$ cat src/rtl/issue_select_ctrl.sv
// Single-issue oldest-ready select with per-row result latency countdown; issue is registered 1 cycle after grant.
// No backpressure on outputs; fu_ready gates per-row eligibility. Optional counters under ISSUE_SELECT_PERF_EN.
module issue_select_ctrl #(
    parameter int NUM_ROWS = 8,
    parameter int NUM_FUS  = 4,
    parameter int LAT_W    = 3
) (
    input  logic                        clk,
    input  logic                        rst,
    input  logic                        alloc_en,
    input  logic [$clog2(NUM_ROWS)-1:0] alloc_row,
    input  logic [$clog2(NUM_FUS)-1:0]  alloc_fu,
    input  logic [LAT_W-1:0]            alloc_lat,
    input  logic [NUM_ROWS-1:0]         request_vector,
    input  logic [NUM_FUS-1:0]          fu_ready,
    input  logic                        flush,
    output logic                        issue_valid,
    output logic [$clog2(NUM_ROWS)-1:0] issue_row,
    output logic [$clog2(NUM_FUS)-1:0]  issue_fu,
    output logic [NUM_ROWS-1:0]         wakeup_vector,
    output logic [NUM_ROWS-1:0]         free_vector
`ifdef ISSUE_SELECT_PERF_EN
    ,
    output logic [31:0]                 perf_issue_cnt,
    output logic [31:0]                 perf_stall_cnt
`endif
);

    localparam int RW = $clog2(NUM_ROWS);
    localparam int FW = $clog2(NUM_FUS);

    logic [NUM_ROWS-1:0]                valid;
    logic [NUM_ROWS-1:0]                issued;
    logic [NUM_ROWS-1:0][FW-1:0]        fu;
    logic [NUM_ROWS-1:0][LAT_W-1:0]     lat;
    logic [NUM_ROWS-1:0][LAT_W-1:0]     countdown;
    // age[r][j] set means row j was allocated before row r
    logic [NUM_ROWS-1:0][NUM_ROWS-1:0]  age;

    logic [NUM_ROWS-1:0]                pending;
    logic [NUM_ROWS-1:0]                eligible;
    logic [NUM_ROWS-1:0]                expiring;
    logic [NUM_ROWS-1:0]                grant;
    logic [RW-1:0]                      grant_row;
    logic                               grant_any;

    always_comb begin
        pending  = '0;
        eligible = '0;
        expiring = '0;
        for (int r = 0; r < NUM_ROWS; r++) begin
            pending[r]  = valid[r] & ~issued[r] & request_vector[r];
            eligible[r] = pending[r] & fu_ready[fu[r]];
            expiring[r] = valid[r] & (countdown[r] == LAT_W'(1));
        end
    end

    // At most one eligible row has no eligible older row, so grant is one-hot
    always_comb begin
        grant     = '0;
        grant_row = '0;
        for (int r = 0; r < NUM_ROWS; r++) begin
            grant[r] = eligible[r] & ~|(age[r] & eligible);
            if (grant[r])
                grant_row = RW'(r);
        end
    end

    assign grant_any     = |grant;
    assign wakeup_vector = expiring;
    assign free_vector   = expiring;

    always_ff @(posedge clk) begin
        if (rst || flush) begin
            valid       <= '0;
            issued      <= '0;
            countdown   <= '0;
            age         <= '0;
            issue_valid <= 1'b0;
            if (rst) begin
                issue_row <= '0;
                issue_fu  <= '0;
            end
        end else begin
            issue_valid <= grant_any;
            if (grant_any) begin
                issue_row <= grant_row;
                issue_fu  <= fu[grant_row];
            end
            for (int r = 0; r < NUM_ROWS; r++) begin
                if (countdown[r] != '0)
                    countdown[r] <= countdown[r] - 1'b1;
                if (grant[r]) begin
                    issued[r]    <= 1'b1;
                    countdown[r] <= (lat[r] == '0) ? LAT_W'(1) : lat[r];
                end
                if (expiring[r]) begin
                    valid[r]  <= 1'b0;
                    issued[r] <= 1'b0;
                    for (int j = 0; j < NUM_ROWS; j++)
                        age[j][r] <= 1'b0;
                end
            end
            if (alloc_en) begin
                valid[alloc_row]  <= 1'b1;
                issued[alloc_row] <= 1'b0;
                // rows leaving this cycle must not be recorded as older
                for (int j = 0; j < NUM_ROWS; j++)
                    age[alloc_row][j] <= (j != int'(alloc_row)) && valid[j] && !expiring[j];
                for (int j = 0; j < NUM_ROWS; j++)
                    age[j][alloc_row] <= 1'b0;
            end
        end
    end

    always_ff @(posedge clk) begin
        if (alloc_en) begin
            fu[alloc_row]  <= alloc_fu;
            lat[alloc_row] <= alloc_lat;
        end
    end

    always_ff @(posedge clk) begin
        if (!rst && !flush && alloc_en)
            assert (!valid[alloc_row]);
    end

`ifdef ISSUE_SELECT_PERF_EN
    always_ff @(posedge clk) begin
        if (rst) begin
            perf_issue_cnt <= '0;
            perf_stall_cnt <= '0;
        end else begin
            if (issue_valid)
                perf_issue_cnt <= perf_issue_cnt + 32'd1;
            if (|pending && !(|eligible))
                perf_stall_cnt <= perf_stall_cnt + 32'd1;
        end
    end
`endif

endmodule

$ cat config.mk
export PLATFORM = ihp-sg13g2
export DESIGN_NAME = issue_select_ctrl
export DESIGN_NICKNAME = d
export VERILOG_FILES = /design/src/rtl/issue_select_ctrl.sv
export SDC_FILE = /design/constraint.sdc
export NUM_CORES = 1
export LEC_CHECK = 0
export ABC_AREA = 1
export BUFFER_PORTS_ARGS = -buffer_cell sg13g2_buf_2
export CAP_MARGIN = 20
export CORE_ASPECT_RATIO = 1.75
export CORE_MARGIN = 18
export CORE_UTILIZATION = 40
export CTS_CLUSTER_DIAMETER = 40
export DETAILED_ROUTE_END_ITERATION = 12
export GPL_ROUTABILITY_DRIVEN = 0
export PLACE_DENSITY = 0.68
export SETUP_SLACK_MARGIN = 0.02
export SKIP_LAST_GASP = 1
export SLEW_MARGIN = 10
export SYNTH_ARGS = -nofsm -noshare
export SYNTH_HDL_FRONTEND = slang
export SYNTH_SLANG_ARGS = --single-unit
$ cat constraint.sdc
create_clock -name clk -period 2.45 [get_ports clk]
set_clock_uncertainty 0.05 [all_clocks]
set_input_delay 0.735 -clock clk [delete_from_list [all_inputs] [get_ports clk]]
set_output_delay 0.735 -clock clk [all_outputs]
set_load 0.005 [all_outputs]
==> results of run 1 <==
[placed cells by master (no fill, tap or decap), types with 3 or more instances in the layout]
master / count
a21o_1: 9
a21oi_1: 112
a221oi_1: 4
a22oi_1: 3
buf_1: 55
buf_16: 16
buf_2: 50
buf_8: 33
dfrbpq_1: 150
inv_1: 120
nand2_1: 169
nand2_2: 12
nand2b_1: 6
nand3_1: 49
nor2_1: 178
nor2_2: 11
nor2b_1: 27
nor3_1: 36
o21ai_1: 69
tiehi: 150
xnor2_1: 5
[state kept, by name (all words and copies together) (netlist names)]
register and flops:
fu 16, countdown 24, lat 24, issue_valid 1, issued 8, valid 8, age 64, issue_fu 2
issue_row 3
[stage by stage]
stage	area [µm²]	setup WS [ns]	power, µW	hold slack (ns)	instances
4_1_cts	17400	0.435	6760	0.225	1278
3_5_place_dp	15800	0.0793	3940	0.218	1219
2_1_floorplan	15400	0.434	3830	0.205	1157
3_3_place_gp	15800	0.0863	3930	0.222	1219
5_1_grt	17400	0.314	6940	0.233	1278
6_report	17400	0.419	6750	0.225	1278
[area by class of cell]
class                      instances  area [µm²]
clock inverter                    10        54.4
inverter                         112         617
sequential                       150        7350
fill                            2158       17700
tie                              150        1090
multi-input combinational        702        5910
timing repair buffer             105         853
clock buffer                      49        1500
[cell usage after synthesis]
cell / count / area share
nor2_1: 178 / 0.090
buf_4: 1 / 0.0010
xnor2_1: 5 / 0.0051
nand2_1: 169 / 0.086
nand3_1: 49 / 0.031
nor3_1: 36 / 0.023
a221oi_1: 4 / 0.0041
or2_1: 2 / 0.0013
dfrbpq_1: 150 / 0.51
nor2b_1: 27 / 0.017
inv_4: 1 / 0.00076
tiehi: 1 / 0.00051
inv_2: 1 / 0.00051
nand2b_2: 1 / 0.0010
a21oi_2: 1 / 0.0010
nor2b_2: 2 / 0.0018
a22oi_1: 3 / 0.0023
and3_1: 1 / 0.00089
nand2_2: 12 / 0.0091
a21o_1: 9 / 0.0080
inv_1: 110 / 0.042
buf_1: 37 / 0.019
and2_1: 1 / 0.00064
nor3_2: 1 / 0.0011
nand4_1: 1 / 0.00076
buf_8: 5 / 0.0083
o21ai_1: 69 / 0.044
a21oi_1: 112 / 0.071
nor2_2: 11 / 0.0084
nand3b_1: 2 / 0.0018
nand2b_1: 6 / 0.0038
[layer usage]
layer / global-route usage / share of wire / vias to the layer above / routed length [µm]
Metal1: - / - / 3735 / -
Metal2: 0.242 / 0.54 / 3285 / 18000
Metal3: 0.115 / 0.37 / 281 / 12200
Metal4: 0.0120 / 0.087 / 4 / 2870
Metal5: 0 / 0.00066 / - / 22
[kinds of logic (layout without fill, tap and decap cells)]
group | after synthesis | after routing | share of synthesized area
compound gates | 198 | 198 | 0.130
xor+xnor | 5 | 5 | 0.00508
buf+inv | 155 | 276 | 0.0713
simple gates | 499 | 499 | 0.278
other cells | 1 | 150 | 0.000508
flops | 150 | 150 | 0.515
[path summary, 6_finish.rpt]
path                      from           end  depth (start not counted)
min                    age[63]       age[63]                          1
max reg2reg           valid[6]  issue_row[0]                         13
min reg2reg            age[63]       age[63]                          1
max          request_vector[6]  issue_row[0]                         14
[worst max-delay path, delay by kind of cell]
kind / cells / cell delay [ns]
AND/OR/NAND/NOR: 9 / 0.96
AO/OA/AOI/OAI: 3 / 0.33
buffers and inverters: 2 / 0.20
[where the power goes]
part / total [µW] / internal (µW) / switching, µW
Sequential: 3560 / 3490 / 71.9
Clock: 2830 / 1950 / 880
Combinational: 356 / 122 / 234
==> metrics.txt, run 1 <==
yosys warns 1; Die X between 150 and 200 µm; cell area power density 388 nW/µm²; Initial Utilization 0.408; overall routing resource usage 0.0889; crit path time final roughly 2.0 ns; post-synthesis cell count 1008; Post-CTS Setup Inserts 0; core area 35000 µm²; Hold-fix buffers, CTS 0; drt initial violations between 600 and 700; Hold WC Path Type flip-flop to flip-flop; Leak 1.17 µW; Resized Gates After CTS 0; die height 286 µm; Slew Limit Fails 0; violated checks max-fanout violations; Slowest-stage cell, CP nor2_1; sequential share of the synthesized area 0.515; drt pass-1 iters 5; CTS tree done; worst slew pin tran 0.394 ns; max-fanout violation count 1; period utilization 0.829; Post-Syn Area 14300 µm²; clock buffer count from CTS 49; antenna-violating nets left 0; CP endpoint kind flip-flop; RSZ-0062 raised after global routing no; Unique masters post-synth 31; R2R setup slack 0.62 ns; clk slew on worst S/H paths 0.03 ns; Clock Latency Late Sink roughly 0.37 ns; port bufs between 40 and 50; Worst EP required between 2 and 3 ns; post-synthesis register bit count 150; diode count 0; n_taps 0; largest net degree at the start of global routing 17; first-pass GRT wire length just under 50000 µm; most used cell along the critical path nand2_1; peak supply drop 10.1 mV; Max Cap Viol 0; die area 51100 µm²; CP startpoint kind input port; crit-path max FO 6; wire length per cell 25.9 µm; # rows 65; H-tree depth 5; TNS Setup 0 ns; Final Core Density 0.496; status complete, but fails checks; syn avg cell area 14.2 µm²; final wirelength around 33000 µm; fmax between 400 and 500 MHz; Final Hold Viols 0; relative slew slack 0.843; Clock Path Buffers 3; # setup viols final 0; Critical Path Max Stage Delay 0.19 ns; Nets 1294; CTS Root Cell buf_8; Sink Count 150; Final HPWL DP 26800 µm; DR vias/cell 5.72; Critical Path AT 2.24 ns; IO Count 46; crit-path cells buf_2 > nand3_1 > nand2b_1 > nor2_1 > nand2_1 > o21ai_1 > nor2_1 > nand2_1 > nand2_2 > nor2_2 > buf_1 > nand2_1 > a21oi_2 > a21o_1; Area Growth Syn to Fin 21.7%; total number of vias around 7300; initial antenna violation count 0; Remaining Overflow, GRT 0; Crit Path Class input port to flip-flop; DRC 0; vias in the first global route 7150; share of cells above drive strength 1 0.101
Power figures use the tool's default switching activity.
==> run 2: changes to the inputs <==
Settings changed: PLACE_DENSITY 0.68 to 0.7.
Clock period 2.45 ns to 1.7 ns, I/O delays scaled along.
==> run 2 against run 1 <==
Effect of this change: the flow finishes with violations (max-fanout violations, negative setup slack); first-iteration DRC count grew 3.1%; non-clock buffer count up 129; clock power up 44%; wire length rose by 8.0%; final area rose by 9.1%; via count grew 9.3%; sequential power up 44%; setup slack got worse by 0.52 ns; cell count grew 10%; die area unchanged; register-to-register slack got worse by 0.69 ns; critical path depth is 3 higher; critical path type unchanged.
==> metrics.txt, run 2 (synthesis results as in run 1) <==
Metal3 wire length 12800 µm (+4.5%); Clock Path Buffers 3 (unchanged); CP endpoint kind flip-flop; total number of vias 7986 (+9.3%); Largest regs age: 64 flops, countdown: 24 flops, lat: 24 flops; commonest non-fill, non-tap cell in the layout tiehi; antenna-violating nets left 0 (unchanged); Initial Utilization 0.408 (unchanged); Hold-fix buffers, CTS 0 (unchanged); die height 286 µm (unchanged); n_taps 0 (unchanged); clock buffer count from CTS 49 (unchanged); Sink Count 150 (unchanged); Clock Latency Late Sink 0.37 ns (about the same); largest net degree at the start of global routing 17 (unchanged); cell area power density 523 nW/µm² (+35%); core area 35000 µm² (unchanged); first-pass GRT wire length 52400 µm (+5.8%); crit-path max FO 5 (-1); WHS Path Cells 1 (unchanged); Hold WC Path Type flip-flop to flip-flop; port bufs 45 (unchanged); vias in the first global route 7305 (+2.2%); Metal4 wire len 3580 µm (+25%); R2R setup slack -0.07 ns (-0.69 ns); overall routing resource usage 0.0942 (+0.00535); diode count 0 (unchanged); period utilization 1.06; Fillers 2021 (-6.3%); peak supply drop 9.99 mV (-1.3%); drt pass-1 iters 4 (-1); Remaining Overflow, GRT 0 (unchanged); wire length per cell 25.4 µm (-1.9%); H-tree depth 5 (unchanged); Crit Path Class input port to flip-flop; r2r endpoint issue_fu[1]; DR vias/cell 5.68 (-0.70%); relative slew slack 0.872 (+0.0289); fmax 555 MHz; R2R Path Start issued[6]; Cell Area, Placed 16900 µm² (+6.6%); Max Cap Viol 0 (unchanged); # setup viols final 5 (+5); Metal2 WL 19400 µm (+7.8%); Nets 1423 (+10%); RSZ-0062 raised after global routing yes; crit path time final 1.80 ns; setup ws final -0.102 ns (-0.521 ns); Worst Min Path Start age[63]; CP startpoint kind input port; Reg2Reg Depth 16 (+3); drt initial violations 670 (+3.1%); IO Count 46 (unchanged); share of cells above drive strength 1 0.181 (+0.0796); Critical Path AT 2.00 ns (-0.24 ns); DRC 0 (unchanged); # rows 65 (unchanged); Final HPWL DP 28200 µm (+5.2%); Biggest register age; Slew Limit Fails 0 (unchanged); worst slew pin tran 0.322 ns (-0.0724 ns); die area 51100 µm² (unchanged); Leak 1.10 µW (-5.5%); Worst EP required 1.90 ns (-0.75 ns); Design Area, Final 18900 µm² (+9.1%); Die X 179 µm (unchanged); status complete, but fails checks; initial antenna violation count 0 (unchanged); CTS Root Cell buf_8; violated checks max-fanout violations, negative setup slack; Final Hold Viols 0 (unchanged); Area Growth Syn to Fin 32.7%; most frequent cells in the layout 150 x tiehi, 149 x nand2_1, 147 x nor2_1; max reg flops 64 (unchanged); Inst Count DP 1324 (+8.6%); Hold EP age[63]; Cell Count, Final, Fillers Out 1407 (+10%); max-fanout violation count 1 (unchanged); final wirelength 35800 µm (+8.0%); CTS tree done; clk slew on worst S/H paths 0.03 ns (about the same)
[run 2: cell types whose count changed in the layout (fill, tap and decap cells not counted), moves of 6 or more]
cell      before  now
dfrbpq_1     150  144
buf_2         50   75
nand2_2       12   32
nor2_2        11   42
dfrbpq_2       0    6
inv_2          1    7
buf_4          0    8
inv_1        120  111
buf_1         55  136
nand2_1      169  149
buf_8         33   48
nor2_1       178  147
[run 2: worst max-delay path by stage]
stage / from / endpoint / slack (ns) / depth (start not counted)
global route: fu_ready[1] / issue_fu[0] / -0.21 / 18
floorplan: fu_ready[2] / issue_fu[1] / -0.09 / 17
detailed placement: fu_ready[2] / issue_fu[0] / -0.53 / 19
CTS: issued[6] / issue_fu[0] / -0.06 / 17
global placement: fu_ready[2] / issue_fu[1] / -0.55 / 19
finish: fu_ready[1] / issue_fu[1] / -0.10 / 17
[run 2: power by group]
group / switching (µW) / internal (µW)
logic: 410 / 272
clock network: 1280 / 2810
registers: 102 / 5030
total: 1790 / 8110
[run 2: routing by layer]
layer   vias to the layer above  share of wire  GRT usage
Metal1                     4005              -          -
Metal2                     3601           0.54      0.261
Metal3                      376           0.36      0.120
Metal4                        4           0.10     0.0109
Metal5                        -        0.00011          0
[run 2: area by class of cell]
type | count | area (µm²) | area share
Timing Repair Buffer | 234 | 2140 | 0.113
Inverter | 112 | 651 | 0.0344
Sequential cell | 150 | 7360 | 0.388
Clock buffer | 49 | 1500 | 0.0794
Tie cell | 150 | 1090 | 0.0575
Multi-Input combinational cell | 702 | 6150 | 0.325
Clock inverter | 10 | 54.4 | 0.00287
[run 2: critical path, stage by stage]
cell	delay [ns]
buf_2	0.08
buf_2	0.09
a21oi_1	0.06
o21ai_1	0.08
buf_2	0.14
buf_8	0.08
nand3_1	0.11
nand2_2	0.07
nor2_2	0.04
nand2_2	0.04
nand2_2	0.06
nor2_2	0.12
buf_2	0.11
nand2_2	0.09
a21oi_2	0.14
nand2_1	0.10
nand3_1	0.06
[run 2: timing repair]
action	4_1_cts	5_1_grt
setup endpoints to repair	27	45
cloned	0	0
pin swaps	17	23
setup buffers	10	20
gates resized for setup	41	54
[run 2: through the flow]
| stage | setup WS, ns | hold slack [ns] | total power [µW] | util | setup TNS [ns] |
|---|---|---|---|---|---|
| 6_report | -0.102 | 0.229 | 9900 | 0.541 | -0.416 |
| 5_1_grt | -0.209 | 0.236 | 10200 | 0.541 | -1.38 |
| 4_1_cts | -0.0570 | 0.229 | 9910 | 0.531 | -0.229 |
| 3_5_place_dp | -0.533 | 0.221 | 5810 | 0.481 | -12.00 |
| 3_3_place_gp | -0.555 | 0.220 | 5810 | 0.481 | -11.90 |
| 2_1_floorplan | -0.0913 | 0.205 | 5530 | - | -0.280 |
==> run 3: changes to the inputs <==
Settings changed: BUFFER_PORTS_ARGS -buffer_cell sg13g2_buf_2 to default, DONT_BUFFER_PORTS from default to 1, PLACE_DENSITY 0.7 to 0.68.
==> run 3 against run 2 <==
Effect of this change: via count shrank 2.7%; critical path type is now flip-flop to flip-flop; setup slack gained 0.079 ns; first-iteration DRC count shrank 12%; largest power group unchanged; the flow still finishes with violations (max-fanout violations, negative setup slack); combinational power shrank 13%; global-route usage is essentially flat; flip-flop and latch count is the same; critical endpoint is now issue_row[2]; critical path depth grew 1.
==> metrics.txt, run 3 (synthesis results as in run 1) <==
status complete, but fails checks; violated checks max-fanout violations, negative setup slack; share of cells above drive strength 1 0.162 (-0.0188); largest net degree at the start of global routing 17 (unchanged); # rows 65 (unchanged); overall routing resource usage 0.0938 (-0.000366); vias in the first global route 7247 (-0.79%); Crit Path Class flip-flop to flip-flop; max reg flops 64 (unchanged); H-tree depth 5 (unchanged); Area Growth Syn to Fin 28.3%; antenna-violating nets left 0 (unchanged); wire length per cell 26.4 µm (+3.8%); Inst Count DP 1261 (-4.8%); total number of vias 7772 (-2.7%); Leak 1.13 µW (+2.3%); Cell Area, Placed 16300 µm² (-3.2%); drt initial violations 592 (-12%); Sink Count 150 (unchanged); clock buffer count from CTS 49 (unchanged); Nets 1352 (-5.0%); most frequent cells in the layout 153 x nor2_1, 150 x tiehi, 142 x dfrbpq_1; n_taps 0 (unchanged); TNS Setup -0.0953 ns (+0.321 ns); Clock Latency Late Sink 0.37 ns (about the same); Largest regs age: 64 flops, countdown: 24 flops, lat: 24 flops; Critical Path AT 1.91 ns (-0.09 ns); Remaining Overflow, GRT 0 (unchanged); die height 286 µm (unchanged); cell area power density 535 nW/µm² (+2.4%); Design Area, Final 18300 µm² (-3.3%); Initial Utilization 0.408 (unchanged); final wirelength 35300 µm (-1.4%); first-pass GRT wire length 52100 µm (-0.54%); Max Cap Viol 0 (unchanged); Final HPWL DP 28500 µm (+0.94%); port bufs 0 (-100%); Metal3 wire length 12300 µm (-3.6%); Worst EP required 1.88 ns (-0.02 ns); CP startpoint kind flip-flop; Final Hold Viols 0 (unchanged); max-fanout violation count 1 (unchanged); crit path time final 1.72 ns (-0.0787 ns); Final Core Density 0.523 (-0.0179); DRC 0 (unchanged); clk slew on worst S/H paths 0.03 ns (about the same); period utilization 1.01 (-0.0463); initial antenna violation count 0 (unchanged); setup ws final -0.0235 ns (+0.0787 ns); die area 51100 µm² (unchanged); IO Count 46 (unchanged); Clock Path Buffers 3 (unchanged); Slew Limit Fails 0 (unchanged); peak supply drop 8.78 mV (-12%); Hold WC Path Type input port to flip-flop; drt pass-1 iters 5 (+1); relative slew slack 0.877 (+0.00481); # setup viols final 5 (unchanged); Die X 179 µm (unchanged); core area 35000 µm² (unchanged); CTS tree done; DR vias/cell 5.82 (+2.5%); diode count 0 (unchanged); fmax 580 MHz (+4.6%); CP endpoint kind flip-flop; Metal2 WL 18900 µm (-3.0%); CTS Root Cell buf_8; commonest non-fill, non-tap cell in the layout nor2_1; Metal4 wire len 4100 µm (+14%); Cell Count, Final, Fillers Out 1336 (-5.0%); Worst Hold Margin 0.193 ns (-0.0365 ns); crit-path max FO 5 (unchanged); RSZ-0062 raised after global routing yes; Biggest register age; worst slew pin tran 0.310 ns (-0.0121 ns)
[run 3: cell count changes in the layout (fill, tap and decap cells not counted), sizes merged]
cell	change
buf	-71
[run 3: critical path, stage by stage, from the launching register on]
cell and delay, ns:
dfrbpq_1 0.18, inv_1 0.07, nor2_2 0.07, nor2b_2 0.16, buf_1 0.11, nand2_2 0.06, buf_1 0.08, inv_2 0.04
nand2_1 0.05, nand2_1 0.04, nor2_1 0.04, nand2_2 0.07, buf_1 0.09, nand2_2 0.07, nor3_2 0.08, nand2_2 0.07
a21oi_2 0.14, nand2_1 0.07, o21ai_1 0.05
[run 3: through the flow]
step                power [µW]  worst slack (ns)
finish                    9800           -0.0235
global route             10100            -0.169
CTS                       9810          -0.00475
detailed placement        5740            -0.415
global placement          5730            -0.421
floorplan                 5530           -0.0913
[run 3: path summary, 6_finish.rpt]
path,from,to,slack (ns),cells past startpoint
setup / recovery,valid[1],issue_row[2],-0.02,18
hold / removal,alloc_fu[0],fu[0],0.19,2
setup reg to reg,valid[1],issue_row[2],-0.02,18
hold reg to reg,age[36],age[36],0.23,1
[run 3: repair_timing]
action                                  in CTS  in global routing
setup buffers                               10                  8
hold buffers                                 0                  0
pin swaps                                   23                 17
endpoints found under the setup margin      16                 38
gates resized for setup                     32                 60
[run 3: layout make-up]
type	instances	area, µm²
Clock buffer	49	1500
Clock inverter	10	54.4
Fill cell	2067	16700
Inverter	112	651
Multi-Input combinational cell	702	6190
Sequential cell	150	7360
Tie cell	150	1090
Timing Repair Buffer	163	1480
[run 3: metal layers]
layer   vias to the layer above  share of wire  GRT usage
Metal1                     3862              -          -
Metal2                     3513           0.53      0.260
Metal3                      395           0.35      0.117
Metal4                        2           0.12     0.0143
Metal5                        -        0.00051          0
[run 3: power by group]
part | switching, µW | internal (µW)
Combinational | 365 | 231
Clock | 1240 | 2810
Sequential | 119 | 5040
Total | 1720 | 8080
